### src/rtl/shift_buffer_layer_sequencer_pkg.sv
// rtl/shift_buffer_layer_sequencer_pkg.sv - shared widths, state encoding, config layout and kernel legality check
package shift_buffer_pkg;

    localparam int DATA_WIDTH           = 16;
    localparam int CONV_UNITS           = 8;
    localparam int KERNEL_H_MAX         = 3;
    localparam int CH_IN_COUNTER_WIDTH  = 10;
    localparam int BLOCKS_COUNTER_WIDTH = 10;

    localparam int CFG_W = BLOCKS_COUNTER_WIDTH + CH_IN_COUNTER_WIDTH + KERNEL_H_MAX;
    localparam int ROW_W = DATA_WIDTH * (CONV_UNITS + KERNEL_H_MAX - 1);

    localparam logic [KERNEL_H_MAX-1:0] KH_1_LIMIT = KERNEL_H_MAX'(KERNEL_H_MAX - 1);

    typedef enum logic [1:0] {
        IDLE  = 2'd0,
        RUN   = 2'd1,
        DRAIN = 2'd2
    } seq_state_e;

    // S_CFG tdata layout, kernel_h_1 in the LSBs
    typedef struct packed {
        logic [BLOCKS_COUNTER_WIDTH-1:0] blocks_1;
        logic [CH_IN_COUNTER_WIDTH-1:0]  im_channels_in_1;
        logic [KERNEL_H_MAX-1:0]         kernel_h_1;
    } cfg_t;

    // Only odd kernel heights are supported, i.e. kernel_h-1 even and within range
    function automatic logic kernel_h_legal(input logic [KERNEL_H_MAX-1:0] kh_1);
        return !kh_1[0] && (kh_1 <= KH_1_LIMIT);
    endfunction

endpackage

### src/rtl/shift_buffer_layer_sequencer_if.sv
// rtl/shift_buffer_layer_sequencer_if.sv - stream bundle (tdata/tvalid/tready/tlast) with master, slave and monitor views
interface shift_buffer_layer_sequencer_if #(
    parameter int W = 8
);
    logic [W-1:0] tdata;
    logic         tvalid;
    logic         tready;
    logic         tlast;

    modport master  (output tdata, output tvalid, output tlast, input tready);
    modport slave   (input tdata, input tvalid, input tlast, output tready);
    modport monitor (input tdata, input tvalid, input tready, input tlast);
endinterface

### src/rtl/shift_buffer_layer_sequencer_wrap_counter.sv
// rtl/shift_buffer_layer_sequencer_wrap_counter.sv - enabled up-counter wrapping at a runtime max, sync clear, async reset
// Ports: aclk/aresetn, i_clr (sync clear), i_clken (advance), i_max (wrap value),
//        o_count (current value), o_at_max (count == max)
module shift_seq_wrap_counter #(
    parameter int W = 10
) (
    input  logic         aclk,
    input  logic         aresetn,
    input  logic         i_clr,
    input  logic         i_clken,
    input  logic [W-1:0] i_max,
    output logic [W-1:0] o_count,
    output logic         o_at_max
);
    logic [W-1:0] r_count;

    assign o_count  = r_count;
    assign o_at_max = (r_count == i_max);

    always_ff @(posedge aclk or negedge aresetn) begin
        if (!aresetn) begin
            r_count <= '0;
        end else if (i_clr) begin
            r_count <= '0;
        end else if (i_clken) begin
            r_count <= o_at_max ? '0 : r_count + 1'b1;
        end
    end
endmodule

### src/rtl/shift_buffer_layer_sequencer.sv
// rtl/shift_buffer_layer_sequencer.sv - per-layer sequencer feeding axis_shift_buffer
// Optional feature macro: SHIFT_SEQ_CFG_CHECK_EN (reject even kernel heights, sticky cfg_err)
// Ports: aclk/aresetn; S_CFG (slave, one config beat per layer); S_AXIS (slave, row beats in);
//        M_AXIS (master, row beats to buffer, zero-latency pass-through); OBS (monitor of the
//        buffer output, counts tlasts); kernel_h_1/im_channels_in_1 (stable layer config);
//        layer_done (1-cycle pulse), busy (not idle), cfg_err (sticky illegal config).
import shift_buffer_pkg::*;

module shift_buffer_layer_sequencer (
    input  logic                              aclk,
    input  logic                              aresetn,
    shift_buffer_layer_sequencer_if.slave     S_CFG,
    shift_buffer_layer_sequencer_if.slave     S_AXIS,
    shift_buffer_layer_sequencer_if.master    M_AXIS,
    shift_buffer_layer_sequencer_if.monitor   OBS,
    output logic [KERNEL_H_MAX-1:0]           kernel_h_1,
    output logic [CH_IN_COUNTER_WIDTH-1:0]    im_channels_in_1,
    output logic                              layer_done,
    output logic                              busy,
    output logic                              cfg_err
);
    localparam logic [1:0] ST_IDLE  = IDLE;
    localparam logic [1:0] ST_RUN   = RUN;
    localparam logic [1:0] ST_DRAIN = DRAIN;

    logic [1:0]                      r_state;
    logic [1:0]                      w_next_state;
    logic [KERNEL_H_MAX-1:0]         r_kernel_h_1;
    logic [CH_IN_COUNTER_WIDTH-1:0]  r_ch_in_1;
    logic [BLOCKS_COUNTER_WIDTH-1:0] r_blocks_1;
    logic                            r_layer_done;

    cfg_t w_cfg;
    logic w_cfg_hs, w_cfg_ok, w_run;
    logic w_in_hs, w_tl_hs, w_last_beat, w_final_tl;
    logic w_ch_at_max, w_blk_at_max, w_tl_at_max;
    logic [CH_IN_COUNTER_WIDTH-1:0]  w_ch_cnt;
    logic [BLOCKS_COUNTER_WIDTH-1:0] w_blk_cnt, w_tl_cnt;
    logic w_unused;

    assign w_cfg    = S_CFG.tdata;
    assign w_run    = (r_state == ST_RUN);
    assign w_cfg_hs = S_CFG.tvalid && (r_state == ST_IDLE);

`ifdef SHIFT_SEQ_CFG_CHECK_EN
    assign w_cfg_ok = kernel_h_legal(w_cfg.kernel_h_1);
`else
    assign w_cfg_ok = 1'b1;
`endif

    assign S_CFG.tready  = (r_state == ST_IDLE);
    assign S_AXIS.tready = M_AXIS.tready && w_run;
    assign M_AXIS.tvalid = S_AXIS.tvalid && w_run;
    assign M_AXIS.tdata  = S_AXIS.tdata;
    assign M_AXIS.tlast  = S_AXIS.tlast;

    assign w_in_hs     = S_AXIS.tvalid && M_AXIS.tready && w_run;
    // tlasts from the buffer only belong to this layer once it has started
    assign w_tl_hs     = OBS.tvalid && OBS.tready && OBS.tlast && (r_state != ST_IDLE);
    assign w_last_beat = w_in_hs && w_ch_at_max && w_blk_at_max;
    assign w_final_tl  = w_tl_hs && w_tl_at_max;

    shift_seq_wrap_counter #(.W(CH_IN_COUNTER_WIDTH)) u_ch_cnt (
        .aclk(aclk), .aresetn(aresetn), .i_clr(w_cfg_hs), .i_clken(w_in_hs),
        .i_max(r_ch_in_1), .o_count(w_ch_cnt), .o_at_max(w_ch_at_max)
    );

    shift_seq_wrap_counter #(.W(BLOCKS_COUNTER_WIDTH)) u_blk_cnt (
        .aclk(aclk), .aresetn(aresetn), .i_clr(w_cfg_hs), .i_clken(w_in_hs && w_ch_at_max),
        .i_max(r_blocks_1), .o_count(w_blk_cnt), .o_at_max(w_blk_at_max)
    );

    shift_seq_wrap_counter #(.W(BLOCKS_COUNTER_WIDTH)) u_tl_cnt (
        .aclk(aclk), .aresetn(aresetn), .i_clr(w_cfg_hs), .i_clken(w_tl_hs),
        .i_max(r_blocks_1), .o_count(w_tl_cnt), .o_at_max(w_tl_at_max)
    );

    always_comb begin
        w_next_state = r_state;
        case (r_state)
            ST_IDLE:  if (w_cfg_hs && w_cfg_ok) w_next_state = ST_RUN;
            // The final tlast can land on the same cycle as the last input beat
            ST_RUN:   if (w_last_beat) w_next_state = w_final_tl ? ST_IDLE : ST_DRAIN;
            ST_DRAIN: if (w_final_tl) w_next_state = ST_IDLE;
            default:  w_next_state = ST_IDLE;
        endcase
    end

    always_ff @(posedge aclk or negedge aresetn) begin
        if (!aresetn) begin
            r_state      <= ST_IDLE;
            r_kernel_h_1 <= '0;
            r_ch_in_1    <= '0;
            r_blocks_1   <= '0;
            r_layer_done <= 1'b0;
        end else begin
            r_state      <= w_next_state;
            r_layer_done <= (r_state != ST_IDLE) && (w_next_state == ST_IDLE);
            if (w_cfg_hs && w_cfg_ok) begin
                r_kernel_h_1 <= w_cfg.kernel_h_1;
                r_ch_in_1    <= w_cfg.im_channels_in_1;
                r_blocks_1   <= w_cfg.blocks_1;
            end
        end
    end

`ifdef SHIFT_SEQ_CFG_CHECK_EN
    logic r_cfg_err;
    always_ff @(posedge aclk or negedge aresetn) begin
        if (!aresetn) begin
            r_cfg_err <= 1'b0;
        end else if (w_cfg_hs && !w_cfg_ok) begin
            r_cfg_err <= 1'b1;
        end
    end
    assign cfg_err = r_cfg_err;
`else
    assign cfg_err = 1'b0;
`endif

    assign kernel_h_1       = r_kernel_h_1;
    assign im_channels_in_1 = r_ch_in_1;
    assign layer_done       = r_layer_done;
    assign busy             = (r_state != ST_IDLE);

    assign w_unused = ^{S_CFG.tlast, OBS.tdata, w_ch_cnt, w_blk_cnt, w_tl_cnt};
endmodule

### src/flat_wrapper.sv
// flat-port wrapper written by rule: the top's interface ports become plain ports
module shift_buffer_layer_sequencer_flat 
  (aclk, aresetn, kernel_h_1, im_channels_in_1, layer_done, busy, cfg_err, S_CFG_tdata, S_CFG_tvalid, S_CFG_tlast, S_CFG_tready, S_AXIS_tdata, S_AXIS_tvalid, S_AXIS_tlast, S_AXIS_tready, M_AXIS_tdata, M_AXIS_tvalid, M_AXIS_tlast, M_AXIS_tready, OBS_tdata, OBS_tvalid, OBS_tready, OBS_tlast);
  shift_buffer_layer_sequencer_if #(.W(CFG_W)) S_CFG_i ();
  shift_buffer_layer_sequencer_if #(.W(ROW_W)) S_AXIS_i ();
  shift_buffer_layer_sequencer_if #(.W(ROW_W)) M_AXIS_i ();
  shift_buffer_layer_sequencer_if #(.W(1)) OBS_i ();
  input  logic aclk;
  input  logic aresetn;
  output logic [KERNEL_H_MAX-1:0] kernel_h_1;
  output logic [CH_IN_COUNTER_WIDTH-1:0] im_channels_in_1;
  output logic layer_done;
  output logic busy;
  output logic cfg_err;
  input wire logic [$bits(S_CFG_i.tdata)-1:0] S_CFG_tdata;
  input wire logic [$bits(S_CFG_i.tvalid)-1:0] S_CFG_tvalid;
  input wire logic [$bits(S_CFG_i.tlast)-1:0] S_CFG_tlast;
  output wire logic [$bits(S_CFG_i.tready)-1:0] S_CFG_tready;
  input wire logic [$bits(S_AXIS_i.tdata)-1:0] S_AXIS_tdata;
  input wire logic [$bits(S_AXIS_i.tvalid)-1:0] S_AXIS_tvalid;
  input wire logic [$bits(S_AXIS_i.tlast)-1:0] S_AXIS_tlast;
  output wire logic [$bits(S_AXIS_i.tready)-1:0] S_AXIS_tready;
  output wire logic [$bits(M_AXIS_i.tdata)-1:0] M_AXIS_tdata;
  output wire logic [$bits(M_AXIS_i.tvalid)-1:0] M_AXIS_tvalid;
  output wire logic [$bits(M_AXIS_i.tlast)-1:0] M_AXIS_tlast;
  input wire logic [$bits(M_AXIS_i.tready)-1:0] M_AXIS_tready;
  input wire logic [$bits(OBS_i.tdata)-1:0] OBS_tdata;
  input wire logic [$bits(OBS_i.tvalid)-1:0] OBS_tvalid;
  input wire logic [$bits(OBS_i.tready)-1:0] OBS_tready;
  input wire logic [$bits(OBS_i.tlast)-1:0] OBS_tlast;
  assign S_CFG_i.tdata = S_CFG_tdata;
  assign S_CFG_i.tvalid = S_CFG_tvalid;
  assign S_CFG_i.tlast = S_CFG_tlast;
  assign S_CFG_tready = S_CFG_i.tready;
  assign S_AXIS_i.tdata = S_AXIS_tdata;
  assign S_AXIS_i.tvalid = S_AXIS_tvalid;
  assign S_AXIS_i.tlast = S_AXIS_tlast;
  assign S_AXIS_tready = S_AXIS_i.tready;
  assign M_AXIS_tdata = M_AXIS_i.tdata;
  assign M_AXIS_tvalid = M_AXIS_i.tvalid;
  assign M_AXIS_tlast = M_AXIS_i.tlast;
  assign M_AXIS_i.tready = M_AXIS_tready;
  assign OBS_i.tdata = OBS_tdata;
  assign OBS_i.tvalid = OBS_tvalid;
  assign OBS_i.tready = OBS_tready;
  assign OBS_i.tlast = OBS_tlast;
  shift_buffer_layer_sequencer u_core (.aclk(aclk), .aresetn(aresetn), .S_CFG(S_CFG_i), .S_AXIS(S_AXIS_i), .M_AXIS(M_AXIS_i), .OBS(OBS_i), .kernel_h_1(kernel_h_1), .im_channels_in_1(im_channels_in_1), .layer_done(layer_done), .busy(busy), .cfg_err(cfg_err));
endmodule
### config.mk
export PLATFORM = asap7
export DESIGN_NAME = shift_buffer_layer_sequencer_flat
export DESIGN_NICKNAME = d
export VERILOG_FILES = /design/src/rtl/shift_buffer_layer_sequencer_pkg.sv /design/src/rtl/shift_buffer_layer_sequencer_if.sv /design/src/rtl/shift_buffer_layer_sequencer_wrap_counter.sv /design/src/rtl/shift_buffer_layer_sequencer.sv /design/src/flat_wrapper.sv
export SDC_FILE = /design/constraint.sdc
export NUM_CORES = 1
export LEC_CHECK = 0
export ABC_AREA = 1
export BUFFER_PORTS_ARGS = -buffer_cell BUFx2_ASAP7_75t_R
export CORE_UTILIZATION = 47
export CORNER = TC
export CTS_CLUSTER_DIAMETER = 50
export DETAILED_ROUTE_END_ITERATION = 6
export GPL_ROUTABILITY_DRIVEN = 0
export PLACE_DENSITY_LB_ADDON = 0.05
export SLEW_MARGIN = 15
export SYNTH_ARGS = -nofsm -noshare
export SYNTH_HDL_FRONTEND = slang
export SYNTH_HIERARCHICAL = 1
export SYNTH_MINIMUM_KEEP_SIZE = 0
export SYNTH_SLANG_ARGS = --single-unit
### constraint.sdc
# times in ps, capacitances in fF
create_clock -name aclk -period 531 [get_ports aclk]
set_input_delay 26.55 -clock aclk [delete_from_list [all_inputs] [get_ports aclk]]
set_output_delay 26.55 -clock aclk [all_outputs]
set_load 10 [all_outputs]
==> results of run 1 <==
## critical path: stages, from the launching register on
cell and delay, ps:
DFFASRHQNx1 91, AND3x4 89, NOR2x1 30, BUFx3 36, INVx1 33, NAND2x1 22, XOR2x2 36, OA21x2 21
## worst max-delay path by stage
stage | from | endpoint | slack, ps | depth (start not counted)
after CTS | u_core/r_state[1] | u_core/u_ch_cnt/o_count[6] | 147 | 7
after detailed placement | u_core/r_state[1] | u_core/u_ch_cnt/o_count[9] | 150 | 8
after global placement | u_core/r_state[1] | u_core/u_ch_cnt/o_count[9] | 151 | 8
final | u_core/r_state[1] | u_core/u_ch_cnt/o_count[6] | 145 | 7
after floorplan | u_core/im_channels_in_1[7] | u_core/u_blk_cnt/o_count[9] | 143 | 12
after global routing | u_core/r_state[1] | u_core/u_ch_cnt/o_count[6] | 133 | 7
## area by class of cell
cell class	instances	area [um2]	share of cell area
flip-flops and latches	56	21.23	0.3242
inverters	59	2.756	0.04208
clock buffers	8	0.8311	0.01269
tie cells	57	2.493	0.03808
well taps	86	2.508	0.03830
repair buffers	103	8.048	0.1229
multi-input cells	244	27.61	0.4217
## state kept, by name, indices dropped and copies added (netlist names)
name                      flops
u_core/u_blk_cnt/o_count     10
u_core/u_tl_cnt/o_count      10
u_core/u_ch_cnt/o_count      10
u_core/im_channels_in_1      10
u_core/r_blocks_1            10
u_core/kernel_h_1             3
u_core/layer_done             1
u_core/r_state                2
## through the flow
stage / setup slack [ps] / power [mW] / std cells
floorplan: 142.6 / 0.6202 / 586
detailed placement: 150.2 / 0.5743 / 553
CTS: 147.1 / 0.6438 / 592
global route: 133.3 / 0.6675 / 613
global placement: 151.4 / 0.5724 / 553
finish: 145.5 / 0.6422 / 613
## power by group through the flow
stage	registers (mW)	logic, mW	clock network (mW)
6_report	0.221	0.355	0.0660
5_1_grt	0.226	0.370	0.0716
4_1_cts	0.223	0.353	0.0683
3_5_place_dp	0.226	0.348	0
3_3_place_gp	0.226	0.347	0
2_1_floorplan	0.220	0.400	0
## metal layers
layer	global-route usage	wire, um	share of wire
M2	0.1501	408	0.37
M3	0.1182	444	0.41
M4	0.03309	120	0.11
M5	0.03237	87	0.080
M6	0.02503	32	0.029
M7	0	0	0
## timing repair
| action | 4_1_cts | 5_1_grt |
|---|---|---|
| gates resized for setup | 0 | 0 |
| endpoints found under the hold margin | 24 | 25 |
| hold buffers | 31 | 19 |
==> flow_summary.yaml, run 1 <==
min_path:
  hold_path_class: "in2reg"
  holdPathStages: 4
  hold_path.startpoint: "OBS_tready"
  hold_path_end: "u_core/r_state[1]"
cts:
  clkLatencyLatePin_ps: 61
  cts_buffers: 5
  path_clk_slew_ps: 29
  cts-root-buf: "BUFx4"
  cts.path.max_buffers: 2
  post-cts-setup-buffers: 0
  tritoncts: "done"
  h-tree-depth: 2
  clkSinkCount: 56
critical_path:
  reg2reg_from: "u_core/r_state[1]"
  startpoint_type: "flip-flop"
  required_ps: 575
  r2r_cells: 7
  arrival_ps: 430
  rrSetupSlack_ps: 145
  path_max_fanout: 53
  r2r_end: "u_core/u_ch_cnt/o_count[6]"
  worst-setup-path-type: "reg2reg"
  end_kind: "flip-flop"
sta:
  fin_tns_setup_ps: 0
  fmax_ghz: 2.594
  slew_viol_final: 0
  hold-worst-slack_ps: 2.529
  worst_pin_slew_ps: 134.9
  rsz0062_at_grt: "no"
  hold_viol: 0
  setup_viol: 0
  fin_skew_ps: 3.800
  fin_crit_ps: 385.5
  maxSlewHeadroom: 0.5783
  finalCritPeriodShare: 0.7260
placed_design:
  io_buffer_count: 48
  placed_area_um2: 60.36
  dpl.hpwl_um: 800.8
die:
  core_um2: 135.4
  fp-row-count: 43
  fp.dieH_um: 13.72
  dieArea_um2: 188.3
  die_w_um: 13.72
  start_util: 0.4769
  pin_count: 374
drt:
  num_vias: 3738
  viasPerCell: 6.098
  wl_per_cell_um: 1.783
  ant_nets: 0
  drt_wl_total_um: 1093
  drtIter0Drc: 83
  dr.pass1.iters: 4
  drc: 0
yosys:
  avgSynthCellArea_um2: 0.1209
  syn_area_um2: 64.58
  netlist_instances: 534
  yosys_warnings: 36
global_route:
  grt_pass1_vias: 3475
  grt_max_degree: 57
  track_usage: 0.06999
  grt_pass1_wl_um: 1715
  overflow: 0
power_and_ir_drop:
  p_seq_frac: 0.345
  swShare: 0.4183
  p_int_uw: 373.5
  combPwrFrac: 0.552
  p_switching_uw: 268.7
  clkPwrFrac: 0.103
  vdd_drop_max_mv: 2.617
  power_density_nw_per_um2: 9808
  leakage_nw: 44.89
cells_and_area:
  antennaDiodeCount: 0
  utilization: 0.4835
  final_cell_mix: "100 x BUFx2, 56 x DFFASRHQNx1, 56 x TIEHIx1, 54 x NOR2x1, 52 x INVx1"
  finalInstanceArea_um2: 65.48
  drive_gt1_frac: 0.4213
  area_growth_pct: 1.400
  fillerInstances: 734
  final_nets: 720
  layout_commonest_cell: "BUFx2"
flow_run:
  drv_cap: 0
run_status:
  status: "finished clean"
No activity file was read; power rests on OpenSTA's default activity.
==> run 2, diff against run 1 <==
--- a/config.mk
+++ b/config.mk
@@ -5,9 +5,9 @@
 export SDC_FILE = /design/constraint.sdc
 export NUM_CORES = 1
 export LEC_CHECK = 0
-export ABC_AREA = 1
+export ABC_AREA = 0
 export BUFFER_PORTS_ARGS = -buffer_cell BUFx2_ASAP7_75t_R
-export CORE_UTILIZATION = 47
+export CORE_UTILIZATION = 42
 export CORNER = TC
 export CTS_CLUSTER_DIAMETER = 50
 export DETAILED_ROUTE_END_ITERATION = 6
==> constraint.sdc (replaced) <==
# times in ps, capacitances in fF
create_clock -name aclk -period 400 [get_ports aclk]
set_input_delay 20 -clock aclk [delete_from_list [all_inputs] [get_ports aclk]]
set_output_delay 20 -clock aclk [all_outputs]
set_load 10 [all_outputs]
==> run 2 against run 1 <==
Against the previous run: sequential power decreased by 31%; largest cell class unchanged; cell count decreased by 8.2%; global-route usage increased by 0.63 points; fmax decreased by 1.8%; largest power group is now sequential cells; register-to-register slack got worse by 140 ps; sequential share of layout area increased by 2.7 points.
==> flow_summary.yaml, run 2 <==
run_status:
  status: "finished clean"
drt:
  dr.pass1.iters: 3
  num_vias: 3690
  viasPerCell: 6.554
  wl_m4_um: 165
  drc: 0
  m3_length_um: 479
  ant_nets: 0
  wl_m2_um: 448
  drtIter0Drc: 82
  drt_wl_total_um: 1249
  wl_per_cell_um: 2.218
global_route:
  grt_max_degree: 57
  track_usage: 0.07625
  grt_pass1_vias: 3444
  overflow: 0
  grt_pass1_wl_um: 1860
placed_design:
  io_buffer_count: 48
  dpl.hpwl_um: 932.5
sta:
  fmax_ghz: 2.547
  worst_pin_slew_ps: 100.1
  maxSlewHeadroom: 0.6871
  fin_skew_ps: 4.828
  finalCritPeriodShare: 0.9816
  setup_viol: 0
  fin_crit_ps: 392.7
  hold_viol: 0
  rsz0062_at_grt: "yes"
  slew_viol_final: 0
power_and_ir_drop:
  vdd_drop_max_mv: 1.782
  power_density_nw_per_um2: 4959
  leakage_nw: 55.94
  p_total_uw: 299.7
die:
  fp-row-count: 44
  pin_count: 374
  core_um2: 141.8
  die_w_um: 13.98
  start_util: 0.4249
  dieArea_um2: 195.3
  fp.dieH_um: 13.98
critical_path:
  rrSetupSlack_ps: 7
  r2r_cells: 10
  worst-setup-path-type: "reg2reg"
  r2r_end: "u_core/u_blk_cnt/o_count[6]"
  reg2reg_from: "u_core/im_channels_in_1[4]"
  worst_path_max_delay_cell: "DFFASRHQNx1"
  path_max_fanout: 8
  required_ps: 443
  arrival_ps: 435
  end_kind: "flip-flop"
  startpoint_type: "flip-flop"
  cp_slowest_stage_delay_ps: 64
  worst_path_most_repeated_cell: "XNOR2x2"
  crit_chain: "INVx2 > XNOR2x2 > OR4x1 > OR3x1 > INVx1 > AND3x4 > NOR2x2 > OR4x2 > XNOR2x2 > AND3x2"
cts:
  cts.path.max_buffers: 2
  clkSinkCount: 56
  cts-root-buf: "BUFx4"
  h-tree-depth: 2
  clkLatencyLatePin_ps: 61
  cts_buffers: 5
  path_clk_slew_ps: 30
  tritoncts: "done"
cells_and_area:
  antennaDiodeCount: 0
  utilization: 0.4263
  final_nets: 670
  multiInputGateArea_um2: 23.28
  layout_commonest_cell: "BUFx2"
  area_growth_pct: 0.3139
  drive_gt1_frac: 0.4884
  final_cell_mix: "75 x BUFx2, 56 x DFFASRHQNx1, 56 x TIEHIx1, 42 x INVx1, 26 x AND2x2"
  ff_latch_area_um2: 21.23
  fillerInstances: 733
yosys:
  syn_area_um2: 60.25
  avgSynthCellArea_um2: 0.1220
  netlist_instances: 494
  yosys_warnings: 36
min_path:
  hold_path_end: "u_core/r_blocks_1[3]"
  hold_path.startpoint: "S_CFG_tdata[16]"
  holdPathStages: 4
  hold_path_class: "in2reg"
flow_run:
  drv_cap: 0
-- run 2: cell types whose count changed in the layout (fill, tap and decap cells not counted), sizes merged, moves of 12 or more --
| cell | delta |
|---|---|
| AND2 | +12 |
| AND4 | +18 |
| AOI21 | -13 |
| NAND2 | -32 |
| NOR2 | -50 |
| OR3 | +15 |
| OR4 | +18 |
| XNOR2 | +24 |
| XOR2 | -45 |
-- run 2: worst max-delay path, delay by kind of cell, from the launching register on --
family	cells	cell delay, ps
AND/OR/NAND/NOR	6	208
XOR/XNOR	2	71
buffers and inverters	2	29
flip-flops	1	64
-- run 2: layout make-up --
type | instances | share of cell area
timing repair buffer | 97 | 0.1281
clock buffer | 5 | 0.008444
tie | 57 | 0.04125
tap | 88 | 0.04246
sequential | 56 | 0.3513
clock inverter | 1 | 0.001206
inverter | 53 | 0.04198
multi-input combinational | 206 | 0.3853
-- run 2: worst max-delay path by stage --
stage                                              to                       start  slack, ps
after detailed placement  u_core/u_blk_cnt/o_count[6]  u_core/im_channels_in_1[5]          4
final                     u_core/u_blk_cnt/o_count[6]  u_core/im_channels_in_1[4]          7
after CTS                 u_core/u_blk_cnt/o_count[6]  u_core/im_channels_in_1[5]          6
after floorplan           u_core/u_blk_cnt/o_count[6]  u_core/im_channels_in_1[5]          3
after global routing      u_core/u_blk_cnt/o_count[6]  u_core/im_channels_in_1[4]         -1
after global placement    u_core/u_blk_cnt/o_count[6]  u_core/im_channels_in_1[5]          7
-- run 2: where the power goes --
part	internal, mW	switching, mW	leakage [nW]
Combinational	0.0436	0.0268	45.9
Sequential	0.132	0.0209	9.34
Clock	0.0241	0.0520	0.674
Total	0.200	0.0998	55.9
-- run 2: layer usage --
metal  vias up  track usage
M4         207      0.05004
M5         124      0.02431
M1        1328            -
M7           -            0
M3         151       0.1263
M2        1876       0.1529
M6           4      0.04429
-- run 2: what timing repair did --
| action | 4_1_cts | 5_1_grt |
|---|---|---|
| hold endpoints to repair | 23 | 14 |
| hold buffers | 23 | 4 |
| setup endpoints to repair | 1 | 1 |
| setup buffers | 0 | 3 |
| resized for setup | 1 | 0 |
| pin swaps | 0 | 4 |
-- run 2: per-stage QoR --
stage                     hold slack (ps)  TNS (ps)  setup slack [ps]  instances  cell area, um2
after floorplan                    -1.163         0             2.543        546           62.88
after CTS                           5.218         0             6.203        553           59.27
final                               7.369         0             7.342        563           60.43
after global placement              40.21         0             6.541        524           56.99
after global routing                2.339    -1.202            -1.202        563           60.43
after detailed placement            40.21         0             4.103        524           56.99
==> run 3, diff against run 2 <==
--- a/config.mk
+++ b/config.mk
@@ -12,7 +12,7 @@
 export CTS_CLUSTER_DIAMETER = 50
 export DETAILED_ROUTE_END_ITERATION = 6
 export GPL_ROUTABILITY_DRIVEN = 0
-export PLACE_DENSITY_LB_ADDON = 0.05
+export PLACE_DENSITY = 0.93
 export SLEW_MARGIN = 15
 export SYNTH_ARGS = -nofsm -noshare
 export SYNTH_HDL_FRONTEND = slang
==> run 3 against run 2 <==
Against the previous run: first-iteration DRC count up 9.8%; die area unchanged; cell area is 0.29% lower; combinational power rose by 1%; global-route usage is 0.63 points lower; sequential cell count unchanged; worst hold slack worse by 3.9 ps; largest power group unchanged.
==> flow_summary.yaml, run 3 (same netlist as run 2, synthesis figures left out) <==
power_and_ir_drop:
  clkPwrFrac: 0.249
  vdd_drop_max_mv: 2.001
  p_switching_uw: 99.27
  power_density_nw_per_um2: 4962
  p_int_uw: 199.7
  combPwrFrac: 0.238
  p_seq_frac: 0.513
  leakage_nw: 55.71
  p_total_uw: 299.0
  swShare: 0.3320
cells_and_area:
  utilization: 0.4250
  final_cell_mix: "74 x BUFx2, 56 x DFFASRHQNx1, 56 x TIEHIx1, 41 x INVx1, 26 x AND2x2"
  drive_gt1_frac: 0.4873
  area_growth_pct: 0.02340
  layout_commonest_cell: "BUFx2"
  final_nets: 667
  antennaDiodeCount: 0
cts:
  clkLatencyLatePin_ps: 61
  cts_buffers: 5
  clkSinkCount: 56
  path_clk_slew_ps: 29
  h-tree-depth: 2
  cts-root-buf: "BUFx4"
  cts.path.max_buffers: 2
  tritoncts: "done"
placed_design:
  io_buffer_count: 48
  dpl.hpwl_um: 849.6
critical_path:
  path_buf_inv: 2
  required_ps: 443
  arrival_ps: 437
  startpoint_type: "flip-flop"
  path_max_fanout: 7
  worst_path_max_delay_cell: "DFFASRHQNx1"
  crit_chain: "INVx2 > XNOR2x2 > OR4x1 > OR3x1 > INVx2 > AND3x4 > NOR2x2 > OR4x2 > XNOR2x2 > AND3x2"
  cp_slowest_stage_delay_ps: 65
  end_kind: "flip-flop"
  worst-setup-path-type: "reg2reg"
  cp_top_family: "simple AND/OR/NAND/NOR gates"
drt:
  dr.pass1.iters: 2
  m3_length_um: 503
  drt_wl_total_um: 1137
  viasPerCell: 6.863
  ant_nets: 0
  drtIter0Drc: 90
  wl_m2_um: 349
  drc: 0
  num_vias: 3843
  wl_per_cell_um: 2.030
  wl_m4_um: 137
run_status:
  status: "finished clean"
die:
  fp-row-count: 44
  die_w_um: 13.98
  fp.dieH_um: 13.98
  dieArea_um2: 195.3
  core_um2: 141.8
  start_util: 0.4249
  pin_count: 374
sta:
  rsz0062_at_grt: "yes"
  fin_crit_ps: 394.0
  hold_viol: 0
  maxSlewHeadroom: 0.7025
  fin_skew_ps: 4.215
  setup_viol: 0
  fmax_ghz: 2.538
  finalCritPeriodShare: 0.9851
  worst_pin_slew_ps: 95.20
  slew_viol_final: 0
global_route:
  grt_max_degree: 57
  track_usage: 0.06990
  overflow: 0
  grt_pass1_wl_um: 1760
  grt_pass1_vias: 3567
flow_run:
  drv_cap: 0
min_path:
  hold_path_class: "in2async"
-- run 3: area by class of cell --
| cell class | count | area [um2] |
|---|---|---|
| fillers | 674 | 81.52 |
| repair buffers | 94 | 7.552 |
| flip-flops and latches | 56 | 21.23 |
| tie cells | 57 | 2.493 |
| well taps | 88 | 2.566 |
| clock buffers | 5 | 0.5103 |
| inverters | 53 | 2.552 |
| multi-input cells | 206 | 23.28 |
| clock inverters | 1 | 0.07290 |
-- run 3: timing repair --
action / in CTS / in global routing
setup buffers: 0 / 4
endpoints found under the hold margin: 23 / 14
pin swaps: 0 / 4
setup endpoints to repair: 1 / 3
gates resized for setup: 1 / 1
hold buffers: 23 / 3
-- run 3: worst paths after layout --
check,start,endpoint,slack [ps],cells past startpoint
worst max register to register,u_core/im_channels_in_1[4],u_core/u_blk_cnt/o_count[6],6,10
min in group aclk,S_CFG_tdata[17],u_core/r_blocks_1[4],9,4
worst min register to register,u_core/kernel_h_1[1],u_core/kernel_h_1[1],71,2
max in group asynchronous,aresetn,u_core/u_tl_cnt/o_count[8],342,5
worst min-delay path,aresetn,u_core/u_ch_cnt/o_count[3],4,4
worst max-delay path,u_core/im_channels_in_1[4],u_core/u_blk_cnt/o_count[6],6,10
-- run 3: metal layers --
metal / GRT usage / up-vias / part of all wire
M4: 0.02941 / 240 / 0.12
M1: - / 1323 / -
M7: 0 / - / 0
M3: 0.1294 / 222 / 0.44
M5: 0.02197 / 116 / 0.070
M6: 0.04729 / 2 / 0.057
M2: 0.1354 / 1940 / 0.31
-- run 3: power by group through the flow --
stage | logic [mW] | clock network, mW | registers, mW
floorplan | 0.182 | 0 | 0.151
global placement | 0.0628 | 0 | 0.157
detailed placement | 0.0644 | 0 | 0.157
CTS | 0.0684 | 0.0757 | 0.153
global route | 0.0743 | 0.0809 | 0.155
finish | 0.0713 | 0.0745 | 0.153
-- run 3: worst reg2reg max path, stage by stage (launching register included) --
cell and delay, ps:
DFFASRHQNx1 65, INVx2 15, XNOR2x2 36, OR4x1 44, OR3x1 34, INVx2 11
AND3x4 28, NOR2x2 16, OR4x2 64, XNOR2x2 36, AND3x2 27
-- run 3: through the flow --
step                      cell area [um2]  TNS, ps  setup WS, ps  cells  hold WS [ps]
after global placement              56.82        0         4.668    522         40.21
after CTS                           59.09        0         2.287    551         7.871
final                               60.26        0         5.953    560         3.514
after detailed placement            56.82  -0.4236       -0.4236    522         40.21
after global routing                60.26   -4.264        -4.264    560         2.545
after floorplan                     62.88        0         2.543    546        -1.163
